--- config.mk ---
export PLATFORM = asap7
export DESIGN_NAME = stream_to_bram
export DESIGN_NICKNAME = d
export VERILOG_FILES = /design/src/rtl/stream_to_bram.sv
export SDC_FILE = /design/constraint.sdc
export NUM_CORES = 1
export LEC_CHECK = 0
export BUFFER_PORTS_ARGS = -buffer_cell BUFx2_ASAP7_75t_R
export CORE_MARGIN = 1
export CORE_UTILIZATION = 50
export CORNER = BC
export CTS_BUF_LIST = BUFx4_ASAP7_75t_R
export DETAILED_ROUTE_END_ITERATION = 8
export GPL_TIMING_DRIVEN = 0
export PLACE_DENSITY = 0.82
export SYNTH_ARGS = -nofsm -noshare
export SYNTH_HDL_FRONTEND = slang
export SYNTH_SLANG_ARGS = --single-unit
--- constraint.sdc ---
# times in ps, capacitances in fF
create_clock -name clk -period 320 [get_ports clk]
set_clock_uncertainty 15 [all_clocks]
set_input_delay 16 -clock clk [delete_from_list [all_inputs] [get_ports clk]]
set_output_delay 16 -clock clk [all_outputs]
set_load 5 [all_outputs]
--- src/rtl/stream_to_bram.sv ---
// stream_to_bram
// Capture engine: records accepted 32-bit AXI-stream beats into a BRAM port
// as consecutive 32-bit words. A capture is armed by a pulse and starts
// either immediately or on the next orbit-sync fast command. It runs for a
// programmable number of words, then holds a done status.
//
// Optional feature macro: STREAM_TO_BRAM_TLAST_EN
//   When defined, adds data_stream_TLAST. An accepted TLAST beat in CAPTURE
//   is written and then ends the capture early.
//
// Ports
//   clk, aresetn         IP clock, async active-low reset
//   arm, abort           single-cycle control pulses (abort wins)
//   sync_mode            0 = start at arm, 1 = start on fc_orbitSync
//   capture_len          words to capture (0 or > MEM_DEPTH = MEM_DEPTH)
//   fc_orbitSync         orbit-sync fast command
//   data_stream_*        32-bit AXI stream sink (always ready)
//   bram_*               BRAM write port (byte address, zero-latency write)
//   busy, capture_done   status
//   words_captured       beats written in the current or last capture
//
// state   | meaning
// --------+---------------------------------------------
// IDLE    | no capture; stream beats discarded
// ARMED   | waiting for fc_orbitSync
// CAPTURE | writing accepted beats to consecutive words
// DONE    | length (or TLAST) reached; capture_done held
module stream_to_bram #(
   parameter  int MEM_DEPTH = 2048,
   localparam int AW        = $clog2(MEM_DEPTH)
) (
   input  logic          clk,
   input  logic          aresetn,
   input  logic          arm,
   input  logic          abort,
   input  logic          sync_mode,
   input  logic [15:0]   capture_len,
   input  logic          fc_orbitSync,
   input  logic [31:0]   data_stream_TDATA,
   input  logic          data_stream_TVALID,
`ifdef STREAM_TO_BRAM_TLAST_EN
   input  logic          data_stream_TLAST,
`endif
   output logic          data_stream_TREADY,
   output logic          bram_CLK,
   output logic          bram_RST,
   output logic          bram_EN,
   output logic [3:0]    bram_WE,
   output logic [31:0]   bram_ADDR,
   output logic [31:0]   bram_DIN,
   output logic          busy,
   output logic          capture_done,
   output logic [AW:0]   words_captured
);

   typedef enum logic [1:0] {IDLE, ARMED, CAPTURE, DONE} state_t;

   localparam logic [16:0] DEPTH_17 = 17'(MEM_DEPTH);
   localparam logic [AW:0] DEPTH_W  = (AW+1)'(MEM_DEPTH);

   state_t        state;
   logic [AW:0]   len;
   logic [AW-1:0] word_addr;

   logic [16:0]   len_req;
   logic [AW:0]   len_arm;
   logic          capturing;
   logic          beat;
   logic          wr;
   logic          tlast_hit;
   logic          last_beat;

   assign len_req = {1'b0, capture_len};
   assign len_arm = (len_req == 17'd0 || len_req > DEPTH_17) ? DEPTH_W : (AW+1)'(len_req);

   // ARMED + sync behaves as CAPTURE in that same cycle so the sync beat is word 0.
   assign capturing = (state == CAPTURE) || (state == ARMED && fc_orbitSync);
   assign beat      = data_stream_TVALID && data_stream_TREADY;
   assign wr        = aresetn && capturing && beat && !abort;

`ifdef STREAM_TO_BRAM_TLAST_EN
   assign tlast_hit = data_stream_TLAST;
`else
   assign tlast_hit = 1'b0;
`endif

   assign last_beat = (words_captured + (AW+1)'(1) == len) || tlast_hit;

   assign data_stream_TREADY = aresetn;
   assign bram_CLK  = clk;
   assign bram_RST  = !aresetn;
   assign bram_EN   = 1'b1;
   assign bram_WE   = wr ? 4'hF : 4'h0;
   assign bram_DIN  = data_stream_TDATA;
   assign bram_ADDR = {{(30-AW){1'b0}}, word_addr, 2'b00};

   assign busy         = (state == ARMED) || (state == CAPTURE);
   assign capture_done = (state == DONE);

   always_ff @(posedge clk or negedge aresetn) begin
      if (!aresetn) begin
         state          <= IDLE;
         len            <= '0;
         word_addr      <= '0;
         words_captured <= '0;
      end else if (abort) begin
         state <= IDLE;
      end else begin
         case (state)
            IDLE, DONE: begin
               if (arm) begin
                  len            <= len_arm;
                  word_addr      <= '0;
                  words_captured <= '0;
                  state          <= sync_mode ? ARMED : CAPTURE;
               end
            end
            ARMED, CAPTURE: begin
               if (wr) begin
                  word_addr <= word_addr + AW'(1);
                  if (words_captured != DEPTH_W)
                     words_captured <= words_captured + (AW+1)'(1);
                  state <= last_beat ? DONE : CAPTURE;
               end else if (capturing) begin
                  state <= CAPTURE;
               end
            end
            default: state <= IDLE;
         endcase
      end
   end

endmodule

==> qor.csv, run 1 <==
stage;metric;value;unit
clock_tree;setup repair bufs after CTS;0;
die;die width;10.83;um
synthesis;Post-Syn Area;38.97;um^2
job;maxcap violations;0;
power;P per Cell Area;7366;mW/mm^2
setup_path;critical path class;register to register;
die;chip height;10.83;um
timing;post-route setup TNS;0;ps
routing;vias per cell;5.710;
routing;WL M2;277;um
synthesis;Syn Area/Cell;0.1261;um^2
synthesis;ranking of synthesized cells by area;DFFASRHQNx1 (36%), BUFx2 (12%), XNOR2x2 (7.0%);
timing;max frequency;3758;MHz
setup_path;Top cell by count, worst path;OR5x1;
routing;drt wl/cell;1.558;um
global_route;Overall Global Routing Usage;10.05;%
routing;DR WL M3;440;um
status;status;finished with violations;
global_route;largest net degree at the start of global routing;38;
setup_path;critical path's slowest cell;DFFASRHQNx1;
clock_tree;Post-CTS Resized;0;
finish;ratio of cells with drive above 1 in the final layout;53.31;%
die;row count;32;
setup_path;crit-path max FO;8;
routing;Antenna Nets Post-Route;0;
timing;Slew headroom;60.38;%
finish;final core utilization;72.91;%
setup_path;Worst Path Arrival;296;ps
placed_design;post-detail-place hpwl;701.2;um
synthesis;dominant synthesized flop cell;DFFASRHQNx1;
status;failing checks;negative hold slack;
synthesis;area leader, netlist;DFFASRHQNx1;
timing;crit share post-route;83.16;%
timing;RSZ-0062 raised after global routing;no;
routing;DRT iter0 DRCs;44;
timing;post-layout worst setup margin;53.88;ps
routing;First-pass DRT Iterations;4;
placed_design;worst slack, placed;60.37;ps
setup_path;type of origin of the critical path;register;
clock_tree;TritonCTS clock tree;done;
die;Starting Density;51.25;%
clock_tree;Post-CTS Hold Fix Bufs;66;
timing;Hold Fails Final Rpt;1;
hold_path;Hold Crit Class;input port to asynchronous set/reset pin;
finish;Nets;583;
setup_path;Setup crit end kind;register;
power;Pwr Total;408.4;uW
setup_path;worst stage delay on the critical path;43;ps
finish;area growth from synthesis to layout;42.28;%
synthesis;Compound-Gate Fraction of Synth Area;15.71;%
global_route;Remaining Overflow, GRT;0;
timing;worst slew pin tran;126.8;ps
synthesis;synthesis-stage register bit count;37;
synthesis;Syn Inst Count;309;
routing;DRC viols;0;
die;die area;117.2;um^2
routing;WL final;924;um
routing;WL M4;134;um
timing;worst hold slack;-0.4942;ps
finish;ant diodes;0;
die;core area;76.05;um^2
placed_design;GP Congestion;0.5589;
die;IO Pins;141;
timing;Tmin final;266.1;ps
clock_tree;clock-pin slew on the worst setup and hold paths;16;ps
timing;Slew Viols, Final;0;
synthesis;top-area cell type share of the netlist area;35.99;%
synthesis;sequential share of the synthesized area;35.99;%
global_route;global-route wire length before repair;1.470;mm
synthesis;xor-xnor portion of the synthesized cell area;8.642;%
synthesis;largest family of logic cells by synthesized area;simple AND/OR/NAND/NOR gates;
clock_tree;Clk Latency, worst-skew pair;58;ps
placed_design;Port Buffer Count;86;
setup_path;crit path cell chain;BUFx6f -> OR5x1 -> NOR2x1 -> XNOR2x2 -> OR5x1 -> OR4x1 -> OAI21x1 -> BUFx2;
synthesis;Ys Warns;1;
synthesis;asr flop ratio synth;100.0;%
global_route;vias in the first global route;3440;
setup_path;Req. time, crit path;350;ps
synthesis;Yosys cell types;39;
power;leakage power;30.69;nW
synthesis;post-synthesis simple-gate area fraction;20.46;%
finish;final std cells w/o fill;593;
power;VDD IR max;2628;uV
placed_design;Placed Instances;516;
timing;# setup viols final;0;
synthesis;synthesized-area fraction occupied by adder cells;0;%
routing;vias;3386;
## metal layers
metal / track usage (%) / vias up / part of all wire, %
M7: 0 / - / 0
M3: 20.55 / 250 / 48
M2: 18.31 / 1712 / 30
M4: 4.996 / 76 / 15
M1: - / 1348 / -
M6: 0 / 0 / 0
M5: 5.521 / 0 / 7.7
## registers in the layout, indices dropped and copies added, names as in the netlist
signal / count
word_addr: 11
words_captured: 12
len: 12
state: 2
## placed cells by master, fill, tap and decap left out, types with 2 or more instances in the layout
cell type,count
TIEHIx1,38
NAND2x1,6
OR5x1,5
NOR3x1,2
OA21x2,4
AND3x1,18
AO32x1,3
OR3x1,10
BUFx4,9
BUFx3,5
OA211x2,3
NOR2x1,13
AOI21x1,2
AND4x1,2
BUFx2,216
XNOR2x2,17
AND2x2,8
BUFx6f,3
OR2x2,2
INVx1,41
DFFASRHQNx1,37
OAI21x1,7
TIELOx1,21
OR4x1,11
AO21x1,14
XOR2x2,4
AO22x1,13
INVx2,3
## worst max-delay path: cells and delay by family, from the launching register on
family | cells | cell delay [ps]
simple gates | 4 | 122
flops | 1 | 43
buf+inv | 2 | 32
xor+xnor | 1 | 28
compound gates | 1 | 9
## Yosys cell counts (2+ instances only)
library cell / n
AND2x2: 8
OA21x2: 4
AND3x1: 18
AOI21x1: 2
OR2x2: 2
NAND2x1: 6
AND4x1: 2
NOR2x1: 13
BUFx3: 5
OA211x2: 3
NOR3x1: 2
XOR2x2: 4
BUFx6f: 3
OR5x1: 5
AO22x1: 13
XNOR2x2: 17
AO21x1: 14
AO32x1: 3
OAI21x1: 7
OR3x1: 10
OR4x1: 11
BUFx2: 64
DFFASRHQNx1: 37
INVx1: 41
## final timing paths
path	endpoint	start	cells past startpoint	slack [ps]
max in group asynchronous	len[10]	aresetn	4	256
worst max-delay path	state[0]	words_captured[6]	8	54
min in group clk	len[4]	capture_len[4]	6	3
worst min register to register	words_captured[6]	words_captured[6]	2	37
worst min-delay path	words_captured[10]	aresetn	4	-0.5
worst max register to register	state[0]	words_captured[6]	8	54
## logic make-up after synthesis
group,after synthesis
buf+inv,114
xor+xnor,21
compound gates,52
flops,37
other cells,2
simple gates,83
## stage by stage
stage | cell area, um^2 | hold WS, ps
floorplan | 41.47 | -15.90
global placement | 49.60 | 15.58
detailed placement | 49.60 | 15.66
CTS | 55.45 | 0.1797
global route | 55.45 | 2.510
finish | 55.45 | -0.4942
## where the power goes
| group | total, mW | switching, mW | internal, mW | leakage, nW |
|---|---|---|---|---|
| Combinational | 0.145 | 0.0797 | 0.0650 | 26.1 |
| Clock | 0.150 | 0.0725 | 0.0773 | 0.837 |
| Sequential | 0.114 | 0.00662 | 0.107 | 3.74 |
## cell type report
type	instances	area (um^2)
Buffer	72	5.540
Clock buffer	10	0.9914
Clock inverter	2	0.1166
Fill cell	409	20.60
Inverter	42	1.852
Multi-Input combinational cell	156	17.47
Sequential cell	37	14.03
Tap cell	64	1.866
Tie cell	59	2.581
Timing Repair Buffer	151	11.01
(Power assumes the default switching activity.)
==> inputs of run 2 (changes only) <==
==> constraint.sdc (replaced) <==
# times in ps, capacitances in fF
create_clock -name clk -period 260 [get_ports clk]
set_clock_uncertainty 15 [all_clocks]
set_input_delay 13 -clock clk [delete_from_list [all_inputs] [get_ports clk]]
set_output_delay 13 -clock clk [all_outputs]
set_load 5 [all_outputs]
==> qor.csv, run 2 (synthesis gave the netlist of run 1 again) <==
stage;metric;value;unit
setup_path;type of origin of the critical path;register;
die;die width;10.83;um
routing;drt wl/cell;1.599;um
global_route;vias in the first global route;3521;
power;VDD IR max;3203;uV
timing;RSZ-0062 raised after global routing;no;
timing;crit share post-route;97.32;%
global_route;Remaining Overflow, GRT;0;
placed_design;post-detail-place hpwl;701.2;um
die;die area;117.2;um^2
timing;max frequency;3952;MHz
timing;post-route setup TNS;0;ps
die;Starting Density;51.25;%
status;status;finished with violations;
global_route;GR Util M4;4.855;%
setup_path;Worst Path Arrival;284;ps
clock_tree;clock-pin slew on the worst setup and hold paths;16;ps
power;leakage power;31.67;nW
die;IO Pins;141;
routing;WL final;977;um
finish;Final Instance Area;56.85;um^2
setup_path;Reg2Reg Depth;10;
finish;biggest regs;len x12, words_captured x12, word_addr x11;
setup_path;CP top delay family;buffers and inverters;
placed_design;GP Congestion;0.5589;
power;Clk pwr share;36.0;%
die;chip height;10.83;um
setup_path;worst stage delay on the critical path;40;ps
status;failing checks;negative hold slack;
die;core area;76.05;um^2
routing;Antenna Nets Post-Route;0;
power;sequential cell fraction of total power;27.4;%
routing;vias per cell;5.736;
routing;vias;3505;
timing;Slew Viols, Final;0;
placed_design;Placed Area;49.60;um^2
power;Sw Ratio;38.67;%
routing;DRT iter0 DRCs;47;
clock_tree;Clk Latency, worst-skew pair;58;ps
routing;DRC viols;0;
setup_path;Req. time, crit path;291;ps
timing;Slew headroom;61.79;%
setup_path;critical path's slowest cell;DFFASRHQNx1;
timing;worst hold slack;-2.317;ps
power;net switching power figure;197.7;uW
timing;Hold Fails Final Rpt;2;
clock_tree;TritonCTS clock tree;done;
global_route;global-route wire length before repair;1.536;mm
placed_design;Port Buffer Count;86;
timing;# setup viols final;0;
routing;First-pass DRT Iterations;4;
setup_path;crit path cell chain;BUFx3 -> XOR2x2 -> OR3x1 -> OR5x1 -> BUFx2 -> NOR2x1 -> BUFx2 -> AO22x1 -> BUFx2 -> BUFx2;
job;maxcap violations;0;
setup_path;CP Buf/Inv Count;5;
timing;worst slew pin tran;122.3;ps
power;Pwr Total;511.1;uW
finish;most frequent cells in the layout;BUFx2 (229), INVx1 (40), TIEHIx1 (38);
setup_path;crit-path max FO;6;
setup_path;critical path class;register to register;
setup_path;Top cell by count, worst path;BUFx2;
power;Int Pwr;313.4;uW
finish;area growth from synthesis to layout;45.87;%
die;row count;32;
finish;ant diodes;0;
setup_path;Crit. path cell count;10;
timing;Tmin final;253.0;ps
hold_path;Hold Crit Class;input port to asynchronous set/reset pin;
global_route;Global Route M3 Usage;21.64;%
global_route;largest net degree at the start of global routing;38;
setup_path;Setup crit end kind;register;
finish;Nets;601;
power;P per Cell Area;8991;mW/mm^2
power;Comb power frac;36.5;%
global_route;M2 usage;19.27;%
global_route;global route hottest layer;M3;
finish;most common cell after layout, fill and taps aside;BUFx2;
global_route;Overall Global Routing Usage;10.50;%
finish;ratio of cells with drive above 1 in the final layout;55.03;%
[run 2: final timing paths]
path,start,to,slack [ps]
worst min-delay path,aresetn,words_captured[10],-2
worst min register to register,words_captured[6],words_captured[6],37
min in group clk,sync_mode,state[0],4
worst max register to register,state[0],len[0],7
max in group asynchronous,aresetn,len[4],202
worst max-delay path,state[0],len[0],7
[run 2: layer usage]
metal | vias to the layer above | wire length (um)
M7 | - | 0
M6 | 0 | 0
M5 | 0 | 76
M4 | 82 | 143
M3 | 286 | 469
M2 | 1753 | 287
M1 | 1384 | -
[run 2: area by class of cell]
| cell class | count | area, um^2 |
|---|---|---|
| Buffer | 72 | 5.555 |
| Fill cell | 387 | 19.20 |
| Sequential cell | 37 | 14.03 |
| Multi-Input combinational cell | 156 | 17.47 |
| Timing Repair Buffer | 169 | 12.38 |
| Clock inverter | 2 | 0.1166 |
| Clock buffer | 10 | 0.9914 |
| Tie cell | 59 | 2.581 |
| Tap cell | 64 | 1.866 |
| Inverter | 42 | 1.866 |
[run 2: timing repair]
item                                    in CTS  in global routing
endpoints found under the setup margin       0                 15
setup buffers                                0                  4
hold endpoints to repair                    58                  0
hold buffers                                80                  0
gates resized for setup                      0                  2
[run 2: power by group through the flow]
stage	Clock (mW)	Sequential (mW)	Combinational (mW)
global placement	0.0233	0.144	0.156
finish	0.184	0.140	0.187
floorplan	0.0169	0.142	0.121
detailed placement	0.0233	0.144	0.158
global route	0.191	0.141	0.194
CTS	0.185	0.140	0.181
[run 2: worst reg2reg max path, stage delays in order, from the launching register on]
cell	delay, ps
DFFASRHQNx1	40
BUFx3	20
XOR2x2	24
OR3x1	24
OR5x1	38
BUFx2	18
NOR2x1	9
BUFx2	13
AO22x1	16
BUFx2	14
BUFx2	13
[run 2: through the flow]
stage / std cells / util (%) / hold slack (ps) / setup slack, ps
3_3_place_gp: 516 / 65.22 / 12.58 / 5.792
2_1_floorplan: 366 / - / -18.90 / 22.59
3_5_place_dp: 516 / 65.22 / 12.66 / 3.374
4_1_cts: 607 / 74.25 / 0.03032 / 0.2154
6_report: 611 / 74.75 / -2.317 / 6.975
5_1_grt: 611 / 74.75 / 1.308 / 1.109
